<file path="config.mk">
export PLATFORM = ihp-sg13g2
export DESIGN_NAME = camera_ctrl_master
export DESIGN_NICKNAME = d
export VERILOG_FILES = /design/src/rtl/camera_ctrl_master.sv
export SDC_FILE = /design/constraint.sdc
export NUM_CORES = 1
export LEC_CHECK = 0
export BUFFER_PORTS_ARGS = -buffer_cell sg13g2_buf_2
export CAP_MARGIN = 20
export CELL_PAD_IN_SITES_DETAIL_PLACEMENT = 1
export CELL_PAD_IN_SITES_GLOBAL_PLACEMENT = 1
export CORE_ASPECT_RATIO = 1.2
export CORE_MARGIN = 30
export CORE_UTILIZATION = 45
export DETAILED_ROUTE_END_ITERATION = 16
export PLACE_DENSITY_LB_ADDON = 0.1
export SYNTH_ARGS = -nofsm -noshare
export SYNTH_HDL_FRONTEND = slang
export SYNTH_SLANG_ARGS = --single-unit
</file>
<file path="constraint.sdc">
create_clock -name Clock -period 5 [get_ports Clock]
set_input_delay 0.5 -clock Clock [delete_from_list [all_inputs] [get_ports Clock]]
set_output_delay 0.5 -clock Clock [all_outputs]
set_load 0.02 [all_outputs]
</file>
<file path="src/rtl/camera_ctrl_master.sv">
// -----------------------------------------------------------------------------
// camera_ctrl_master
//   Hardware Avalon-MM master that runs the camera bring-up/capture sequence
//   in place of software. On an accepted Start it writes the exposure value,
//   reads it back to verify it, starts configuration and polls for its done
//   bit, reads the frame-count baseline, starts capture, polls until the
//   requested number of frames has arrived, then stops capture.
//
//   Ports
//     Clock, Resetn          clock, asynchronous active-low reset
//     Start, Abort           sequence request / abort request (user side)
//     Exposure, Frame_target sequence arguments, latched on accepted Start
//     Busy, Done, Aborted,   sequence status; Done is a 1-cycle end pulse,
//     Error_code             Aborted/Error_code are held until the next Start
//     Frames_captured        frames seen since the baseline read (mod 2^32)
//     address, chipselect,   Avalon-MM master to the camera interface slave;
//     read, write, writedata the slave returns registered readdata, so a
//     readdata               read is 2 cycles: strobe, then sample at end
// -----------------------------------------------------------------------------
module camera_ctrl_master #(
  parameter int unsigned POLL_GAP    = 16,
  parameter int unsigned CFG_SETTLE  = 64,
  parameter int unsigned CFG_TIMEOUT = 1000000,
  parameter int unsigned FRM_TIMEOUT = 50000000
) (
  input  logic        Clock,
  input  logic        Resetn,
  input  logic        Start,
  input  logic        Abort,
  input  logic [15:0] Exposure,
  input  logic [31:0] Frame_target,
  output logic        Busy,
  output logic        Done,
  output logic        Aborted,
  output logic [1:0]  Error_code,
  output logic [31:0] Frames_captured,
  output logic [3:0]  address,
  output logic        chipselect,
  output logic        read,
  output logic        write,
  output logic [31:0] writedata,
  input  logic [31:0] readdata
);

  typedef enum logic [3:0] {
    S_IDLE, S_WR_EXP, S_RD_EXP, S_CFG_GO, S_POLL_CFG,
    S_RD_BASE, S_CAP_GO, S_POLL_FRM, S_CAP_STOP, S_FIN
  } state_e;

  localparam logic [1:0] ERR_EXP = 2'd1;
  localparam logic [1:0] ERR_CFG = 2'd2;
  localparam logic [1:0] ERR_FRM = 2'd3;

  state_e      state_q, state_d;
  logic [31:0] cnt_q, cnt_d;       // cycles in current state, saturating
  logic [31:0] phase_q, phase_d;   // position inside one poll period
  logic [15:0] exp_q, exp_d;
  logic [31:0] target_q, target_d;
  logic [31:0] base_q, base_d;
  logic [31:0] frames_q, frames_d;
  logic [1:0]  err_q, err_d;
  logic        aborted_q, aborted_d;
  logic        abort_q, abort_d;   // remembers an Abort pulse until a decision point
  logic        abort_pend;

  // ---------------------------------------------------------------------------
  // State register
  // ---------------------------------------------------------------------------
  // NOTE: sequential state uses non-blocking assignments so every flop samples
  // the pre-edge values regardless of process ordering.
  always_ff @(posedge Clock or negedge Resetn) begin
    if (!Resetn) begin
      state_q   <= S_IDLE;
      cnt_q     <= '0;
      phase_q   <= '0;
      exp_q     <= '0;
      target_q  <= '0;
      base_q    <= '0;
      frames_q  <= '0;
      err_q     <= '0;
      aborted_q <= 1'b0;
      abort_q   <= 1'b0;
    end else begin
      state_q   <= state_d;
      cnt_q     <= cnt_d;
      phase_q   <= phase_d;
      exp_q     <= exp_d;
      target_q  <= target_d;
      base_q    <= base_d;
      frames_q  <= frames_d;
      err_q     <= err_d;
      aborted_q <= aborted_d;
      abort_q   <= abort_d;
    end
  end

  // ---------------------------------------------------------------------------
  // Next-state logic. Decisions are only taken once the current bus
  // transaction has finished (write states at cnt 1, polls at phase >= 1).
  // ---------------------------------------------------------------------------
  always_comb begin
    // NOTE: every variable gets a default first so no path can infer a latch.
    state_d    = state_q;
    exp_d      = exp_q;
    target_d   = target_q;
    base_d     = base_q;
    frames_d   = frames_q;
    err_d      = err_q;
    aborted_d  = aborted_q;
    abort_pend = abort_q | Abort;
    abort_d    = abort_q | (Abort && (state_q inside {S_WR_EXP, S_RD_EXP, S_CFG_GO,
                 S_POLL_CFG, S_RD_BASE, S_CAP_GO, S_POLL_FRM}));

    unique case (state_q)
      S_IDLE: begin
        if (Start && !Abort) begin
          state_d   = S_WR_EXP;
          exp_d     = Exposure;
          target_d  = Frame_target;
          frames_d  = '0;
          err_d     = '0;
          aborted_d = 1'b0;
          abort_d   = 1'b0;
        end
      end
      S_WR_EXP: begin
        if (cnt_q == 32'd1) begin
          if (abort_pend) begin state_d = S_FIN; aborted_d = 1'b1; end
          else            state_d = S_RD_EXP;
        end
      end
      S_RD_EXP: begin
        if (cnt_q == 32'd1) begin
          if (abort_pend)                    begin state_d = S_FIN; aborted_d = 1'b1; end
          else if (readdata[15:0] != exp_q)  begin state_d = S_FIN; err_d = ERR_EXP; end
          else                               state_d = S_CFG_GO;
        end
      end
      S_CFG_GO: begin
        if (cnt_q != 32'd0) begin
          if (abort_pend)               begin state_d = S_FIN; aborted_d = 1'b1; end
          else if (cnt_q >= CFG_SETTLE) state_d = S_POLL_CFG;
        end
      end
      S_POLL_CFG: begin
        if (phase_q != 32'd0) begin
          if (abort_pend)                        begin state_d = S_FIN; aborted_d = 1'b1; end
          else if (phase_q == 32'd1 && readdata[0]) state_d = S_RD_BASE;
          else if (cnt_q > CFG_TIMEOUT)          begin state_d = S_FIN; err_d = ERR_CFG; end
        end
      end
      S_RD_BASE: begin
        if (cnt_q == 32'd1) begin
          if (abort_pend) begin state_d = S_FIN; aborted_d = 1'b1; end
          else begin
            base_d  = readdata;
            state_d = S_CAP_GO;
          end
        end
      end
      S_CAP_GO: begin
        if (cnt_q == 32'd1) begin
          if (abort_pend)               begin state_d = S_CAP_STOP; aborted_d = 1'b1; end
          else if (target_q == 32'd0)   state_d = S_CAP_STOP;
          else                          state_d = S_POLL_FRM;
        end
      end
      S_POLL_FRM: begin
        if (phase_q != 32'd0) begin
          // Modular subtract keeps the count right across a frame-counter wrap.
          if (phase_q == 32'd1) frames_d = readdata - base_q;
          if (phase_q == 32'd1 && frames_d >= target_q) state_d = S_CAP_STOP;
          else if (abort_pend)          begin state_d = S_CAP_STOP; aborted_d = 1'b1; end
          else if (cnt_q > FRM_TIMEOUT) begin state_d = S_CAP_STOP; err_d = ERR_FRM; end
        end
      end
      S_CAP_STOP: begin
        if (cnt_q == 32'd1) state_d = S_FIN;
      end
      S_FIN:   state_d = S_IDLE;
      default: state_d = S_IDLE;
    endcase

    // Timing counters restart on every state entry.
    if (state_d != state_q) begin
      cnt_d   = '0;
      phase_d = '0;
    end else begin
      cnt_d   = (cnt_q == '1) ? cnt_q : cnt_q + 32'd1;
      phase_d = (phase_q >= POLL_GAP + 32'd1) ? 32'd0 : phase_q + 32'd1;
    end
  end

  // ---------------------------------------------------------------------------
  // Output logic. Bus strobes are decoded from registered state only, so reset
  // drops them in the same cycle.
  // ---------------------------------------------------------------------------
  always_comb begin
    chipselect = 1'b0;
    read       = 1'b0;
    write      = 1'b0;
    address    = 4'd0;
    writedata  = 32'd0;

    unique case (state_q)
      S_WR_EXP:   if (cnt_q == 32'd0)   begin chipselect = 1'b1; write = 1'b1; address = 4'd0; writedata = {16'h0, exp_q}; end
      S_RD_EXP:   if (cnt_q == 32'd0)   begin chipselect = 1'b1; read  = 1'b1; address = 4'd0; end
      S_CFG_GO:   if (cnt_q == 32'd0)   begin chipselect = 1'b1; write = 1'b1; address = 4'd1; writedata = 32'h2; end
      S_POLL_CFG: if (phase_q == 32'd0) begin chipselect = 1'b1; read  = 1'b1; address = 4'd1; end
      S_RD_BASE:  if (cnt_q == 32'd0)   begin chipselect = 1'b1; read  = 1'b1; address = 4'd2; end
      S_CAP_GO:   if (cnt_q == 32'd0)   begin chipselect = 1'b1; write = 1'b1; address = 4'd1; writedata = 32'h4; end
      S_POLL_FRM: if (phase_q == 32'd0) begin chipselect = 1'b1; read  = 1'b1; address = 4'd2; end
      S_CAP_STOP: if (cnt_q == 32'd0)   begin chipselect = 1'b1; write = 1'b1; address = 4'd1; writedata = 32'h8; end
      default: ;
    endcase

    Busy            = !(state_q inside {S_IDLE, S_FIN});
    Done            = (state_q == S_FIN);
    Aborted         = aborted_q;
    Error_code      = err_q;
    Frames_captured = frames_q;
  end

endmodule

</file>
After elaboration in Yosys (flattened, before gate mapping)
Cells that the tools add are included.
W data, S select, Z words.
- word-level logic and storage cells: 150
- register bits after elaboration: 184
- output and inout bits: 76
- input bits: 84
- add/subtract/negate cells: 3
- bitwise gates (word level): 3
- $lt $le $gt $ge: 5
- equal/unequal tests: 29
- reductions and logical operators: 28
- muxes and demuxes: 72
- operators with widths (cell ; count):
    $mux W32 ; 9
    $logic_not A32 Y1 ; 3
    $mux W4 ; 24
    $add A32 B1 Y32 const B ; 2
    $eq A32 B1 Y1 const B ; 2
    $pmux W16 S4 ; 1
    $pmux W32 S2 ; 1
    $reduce_bool A32 Y1 ; 2
    $pmux W4 S9 ; 1
    $eq A32 B32 Y1 const B ; 1
    $ge A32 B32 Y1 ; 1
    $ge A32 B5 Y1 const B ; 1
    $ge A32 B7 Y1 const B ; 1
    $gt A32 B20 Y1 const B ; 1
    $gt A32 B26 Y1 const B ; 1
    $sub A32 B32 Y32 ; 1
    $mux W2 ; 15
    $eq A4 B3 Y1 const B ; 4
    $mux W16 ; 1
    $ne A16 B16 Y1 ; 1
    $ne A2 B1 Y1 const B ; 8
    $pmux W2 S4 ; 2
    $mux W1 ; 14
    $ne A2 B2 Y1 const B ; 7
    other kinds (24) ; 36

Depth between registers and ports, before layout
- depth after elaboration: 11
- gate-level depth with buffers: 22
- gate-level depth less buffers: 15

Worst setup path before layout
No wires, ideal clock.
- kind: in2reg
- start point: input port readdata[0]
- end point: register cnt_q[0]
- stages: 22
- data required time: 4.862 ns
- setup time: 0.138 ns
- data arrival time: 2.852 ns
- setup slack: 2.010 ns
- buffers on the path: 7
- cell sequence: buf_8 -> nand2b_2 -> a221oi_1 -> a21o_1 -> buf_4 -> a21o_1 -> buf_4 -> a21o_1 -> buf_2 -> nand3_1 -> buf_4 -> a221oi_1 -> o21ai_1 -> or3_1 -> and4_1 -> o21ai_1 -> a21oi_2 -> nor4_2 -> o21ai_1 -> buf_4 -> buf_8 -> a221oi_1
- longest elaborated chain between the ends: 11
- elaborated cells between the ends (all ways): 20
- those cells by class: 1 x add/sub; 1 x order compare; 3 x eq/ne; 13 x mux; 2 x reduce/logical
- ends and longest elaborated chain (what ; RTL line ; RTL):
    start, declared ; 42 ; input logic [31:0] readdata
    $sub A32 B32 Y32 ; 171 ; if (phase_q == 32'd1) frames_d = readdata - base_q;
    $mux W32 ; 171 ;
    $mux W32 ; 169 ; if (phase_q != 32'd0) begin
    $mux W32 ; 114 ; unique case (state_q)
    $ge A32 B32 Y1 ; 172 ; if (phase_q == 32'd1 && frames_d >= target_q) state_d = S_CAP_STOP;
    $logic_and A1 B1 Y1 ; 172 ;
    $mux W4 ; 172 ;
    $mux W4 ; 169 ;
    $pmux W4 S9 (*) ; 114 ;
    $ne A4 B4 Y1 (*) ; 185 ; if (state_d != state_q) begin
    $ne A2 B2 Y1 (no line) or $mux W32 (tied branches) ; -- ;
    end signal, assigned ; 85 ; cnt_q <= cnt_d;
    end, declared ; 55 ; logic [31:0] cnt_q, cnt_d;
Mark *: on every way between the ends. The rest lies on a longest branch, timed or not. The select of a mux whose other input is x is not followed.
A chain may end at the register's enable or synchronous reset.

Final worst setup path
- start point: input port readdata[0]
- end point: register cnt_q[21]
The elaborated chain is that of the path after synthesis.

==> results.cfg <==
[status]
outcome = finished with violations
violations = max-fanout violations

[clocking]
cts_resized = 0
numCtsBuffers = 49
worstSkewPairLatency_ns = 0.38
clock-root-buffer = buf_8
clockBufferDepth = 3
htreeDepth = 5
cts.sinks = 157
clk_pin_slew_worst_paths_ns = 0.03
ctsHoldBuffers = 0
cts_tree = built
cts_setup_buffers = 0

[place]
place_congestion = 0.5188
dp_cells = 1650
io_buffers = 141
dp_hpwl_um = 45910

[routing]
avgViaCountPerCell = 6.684
ant_nets = 0
firstDrtPassIters = 4
wl_metal4_um = 1783
wl_metal3_um = 23780
drc_errors = 0
drt_iter0_markers = 699
routed_wl_um = 55680
vias = 11377
wl_metal2_um = 30120
wl_per_cell_um = 32.72

[critical_path]
r2r-start = base_q[0]
crit_chain = buf_2 -> nand2b_2 -> a221oi_1 -> a21oi_2 -> o21ai_1 -> nand4_1 -> a221oi_1 -> a221oi_1 -> o21ai_1 -> and4_1 -> nor3_2 -> or4_1 -> a21oi_2 -> nor4_2 -> o21ai_1 -> buf_1 -> buf_1 -> a21oi_1
crit_cells = 18
timing.rr.end = cnt_q[21]
required_ns = 5.25
critical_path.slowest_cell = nand4_1
worstSetupStartpointType = input pin
critPathMaxFanout = 8
worst-path-buf-inv = 3
critPathKind = input pin to register
critPathArrivalTime_ns = 4.01
critPathCaptureType = register
reg2reg_slack_ns = 1.26
cp_top_family = compound AO/OA/AOI/OAI gates
startpoint = readdata[0]
endpoint = cnt_q[21]
slowest_delay_ns = 0.44
rr_worst_depth = 17

[synth]
syn_inst = 1527
ys_seq_elements = 157
ys_warn_count = 1
syn_area_mm2 = 0.02118
synth.avg_cell_area_um2 = 13.87
ys_seq_area_share_pct = 36.32
synth.distinct_cells = 35

[power_and_ir_drop]
vdd.ir_drop.worst_v = 0.004193
power_density_mw_per_mm2 = 216.5
sw_frac_of_total_pct = 30.21
p_leak_nw = 1382
p_sw_mw = 1.548
seq_power_share_pct = 43.3
pwr-share-clk_pct = 27.1
p_int_mw = 3.575
pwr-share-comb_pct = 29.6

[finish]
final_cell_mix = 162 x nand2_1, 157 x dfrbpq_1, 151 x o21ai_1, 141 x buf_2
num_antenna_cells = 0
nets = 1785
n_fill_cell = 3286
utilization_pct = 51.06
syn_to_final_growth_pct = 11.75
drive_above_1_share_pct = 11.69
final_common_cell = nand2_1
multi_input_area_mm2 = 0.01188
final-instance-count-excl-fill = 1702
regArea_mm2 = 0.007691

[global_routing]
antenna_found_initial = 0
track_usage_pct = 9.421
overflow = 0
grt_pass1_vias = 11865
grt_max_degree = 17
grt_first_pass_wirelength_um = 84220

[sta]
max_freq_ghz = 0.2660
final_hold_viol_count = 0
drv_fanout = 1
final-max-slew-violation-count = 0
slew_headroom_pct = 79.70
rsz0062_at_grt = false
tightest_slew_ns = 0.5090
final.period_utilization_pct = 75.20
final.setup.tns_ns = 0
fin_crit_ns = 3.760
clock_skew_ns = 0.005904
setup_violations = 0

[die]
die_area_mm2 = 0.07680
start_util_pct = 45.69
row_count = 62
n_tap_cell = 0
io_pins = 160
coreArea_mm2 = 0.04635
die_y_um = 297.6
die_w_um = 258.0

[hold_path]
hold_path_class = input pin to register

[job]
drv_cap = 0
synthesized netlist by cell type:
| cell | number | area (um^2) |
|---|---|---|
| nor2_1 | 86 | 624.2 |
| or2_1 | 21 | 190.5 |
| nand3_1 | 79 | 716.7 |
| buf_8 | 6 | 141.5 |
| nand2_1 | 162 | 1176 |
| nor2b_1 | 40 | 362.9 |
| nand2b_1 | 54 | 489.9 |
| nor4_1 | 36 | 391.9 |
| and4_1 | 12 | 174.2 |
| nand4_1 | 26 | 283.0 |
| nor3_2 | 2 | 32.66 |
| xor2_1 | 46 | 667.7 |
| or3_1 | 6 | 76.20 |
| a21oi_1 | 101 | 916.3 |
| nor4_2 | 1 | 21.77 |
| dfrbpq_1 | 157 | 7691 |
| nor2_2 | 1 | 10.89 |
| nand3b_1 | 13 | 165.1 |
| nor3_1 | 35 | 317.5 |
| buf_1 | 102 | 740.3 |
| a21o_1 | 30 | 381.0 |
| mux2_1 | 69 | 1252 |
| and3_1 | 13 | 165.1 |
| or4_1 | 7 | 101.6 |
| a21oi_2 | 4 | 58.06 |
| a221oi_1 | 32 | 464.5 |
| o21ai_1 | 151 | 1370 |
| a22oi_1 | 32 | 347.2 |
| buf_4 | 6 | 87.09 |
| inv_1 | 78 | 424.6 |
| nand2b_2 | 1 | 14.52 |
| buf_2 | 22 | 199.6 |
| and2_1 | 49 | 444.5 |
| xnor2_1 | 46 | 667.7 |
| tielo | 1 | 7.258 |
metrics by stage:
stage	area (um^2)	hold slack (ns)	total power, mW	worst slack, ns
2_1_floorplan	21300	0.2909	3.233	2.010
3_3_place_gp	22140	0.2824	3.708	1.015
3_5_place_dp	22140	0.2906	3.734	0.9352
4_1_cts	23660	0.2642	5.133	1.307
5_1_grt	23660	0.2578	5.380	0.9323
6_report	23660	0.2908	5.123	1.240
power by group through the flow:
stage	Sequential (mW)	Clock, mW	Combinational (mW)
after detailed placement	2.23	0	1.50
final	2.22	1.39	1.52
after CTS	2.22	1.40	1.51
after global placement	2.23	0	1.48
after global routing	2.24	1.46	1.68
after floorplan	2.14	0	1.10
final cells by class:
type / count / area share [%]
Clock buffer: 49 / 6.356
Timing Repair Buffer: 242 / 8.503
Multi-Input combinational cell: 1155 / 50.22
Inverter: 78 / 1.794
Clock inverter: 3 / 0.06901
Tie cell: 18 / 0.5521
Sequential cell: 157 / 32.50
sequential cells by signal, summed over array words and instances (netlist names):
name and flops:
Aborted 1, Error_code 2, Frames_captured 32, abort_q 1, base_q 32, cnt_q 32
exp_q 16, phase_q 5, state_q 4, target_q 32
cell families (layout without fill, tap and decap cells):
logic type,after synthesis,after routing,share of synthesized area [%]
mux,69,69,5.912
buf+inv,214,372,7.523
flops,157,157,36.32
simple gates,644,644,27.20
compound gates,350,350,16.70
other cells,1,18,0.03427
xor+xnor,92,92,6.307
worst reg2reg max path: cells and delay by family, from the launching register on:
kind | cells | stage delay (ns)
compound gates | 9 | 1.77
buf+inv | 2 | 0.46
flops | 1 | 0.22
simple gates | 6 | 1.16
how the worst min path moves through the flow:
stage | slack (ns) | end | cells past startpoint | startpoint
finish | 0.29 | target_q[26] | 3 | Frame_target[26]
global placement | 0.28 | Frames_captured[31] | 2 | Frames_captured[31]
global route | 0.26 | target_q[22] | 3 | Frame_target[22]
CTS | 0.26 | target_q[26] | 3 | Frame_target[26]
detailed placement | 0.29 | Error_code[1] | 2 | Error_code[1]
floorplan | 0.29 | base_q[2] | 2 | base_q[2]
metal layers:
layer | track usage [%] | vias up | part of all wire, %
Metal1 | - | 5714 | -
Metal2 | 23.96 | 5403 | 54
Metal3 | 14.48 | 260 | 43
Metal4 | 0.1387 | 0 | 3.2
Metal5 | 0 | - | 0
Note: power is estimated with default switching activity, not from simulation.
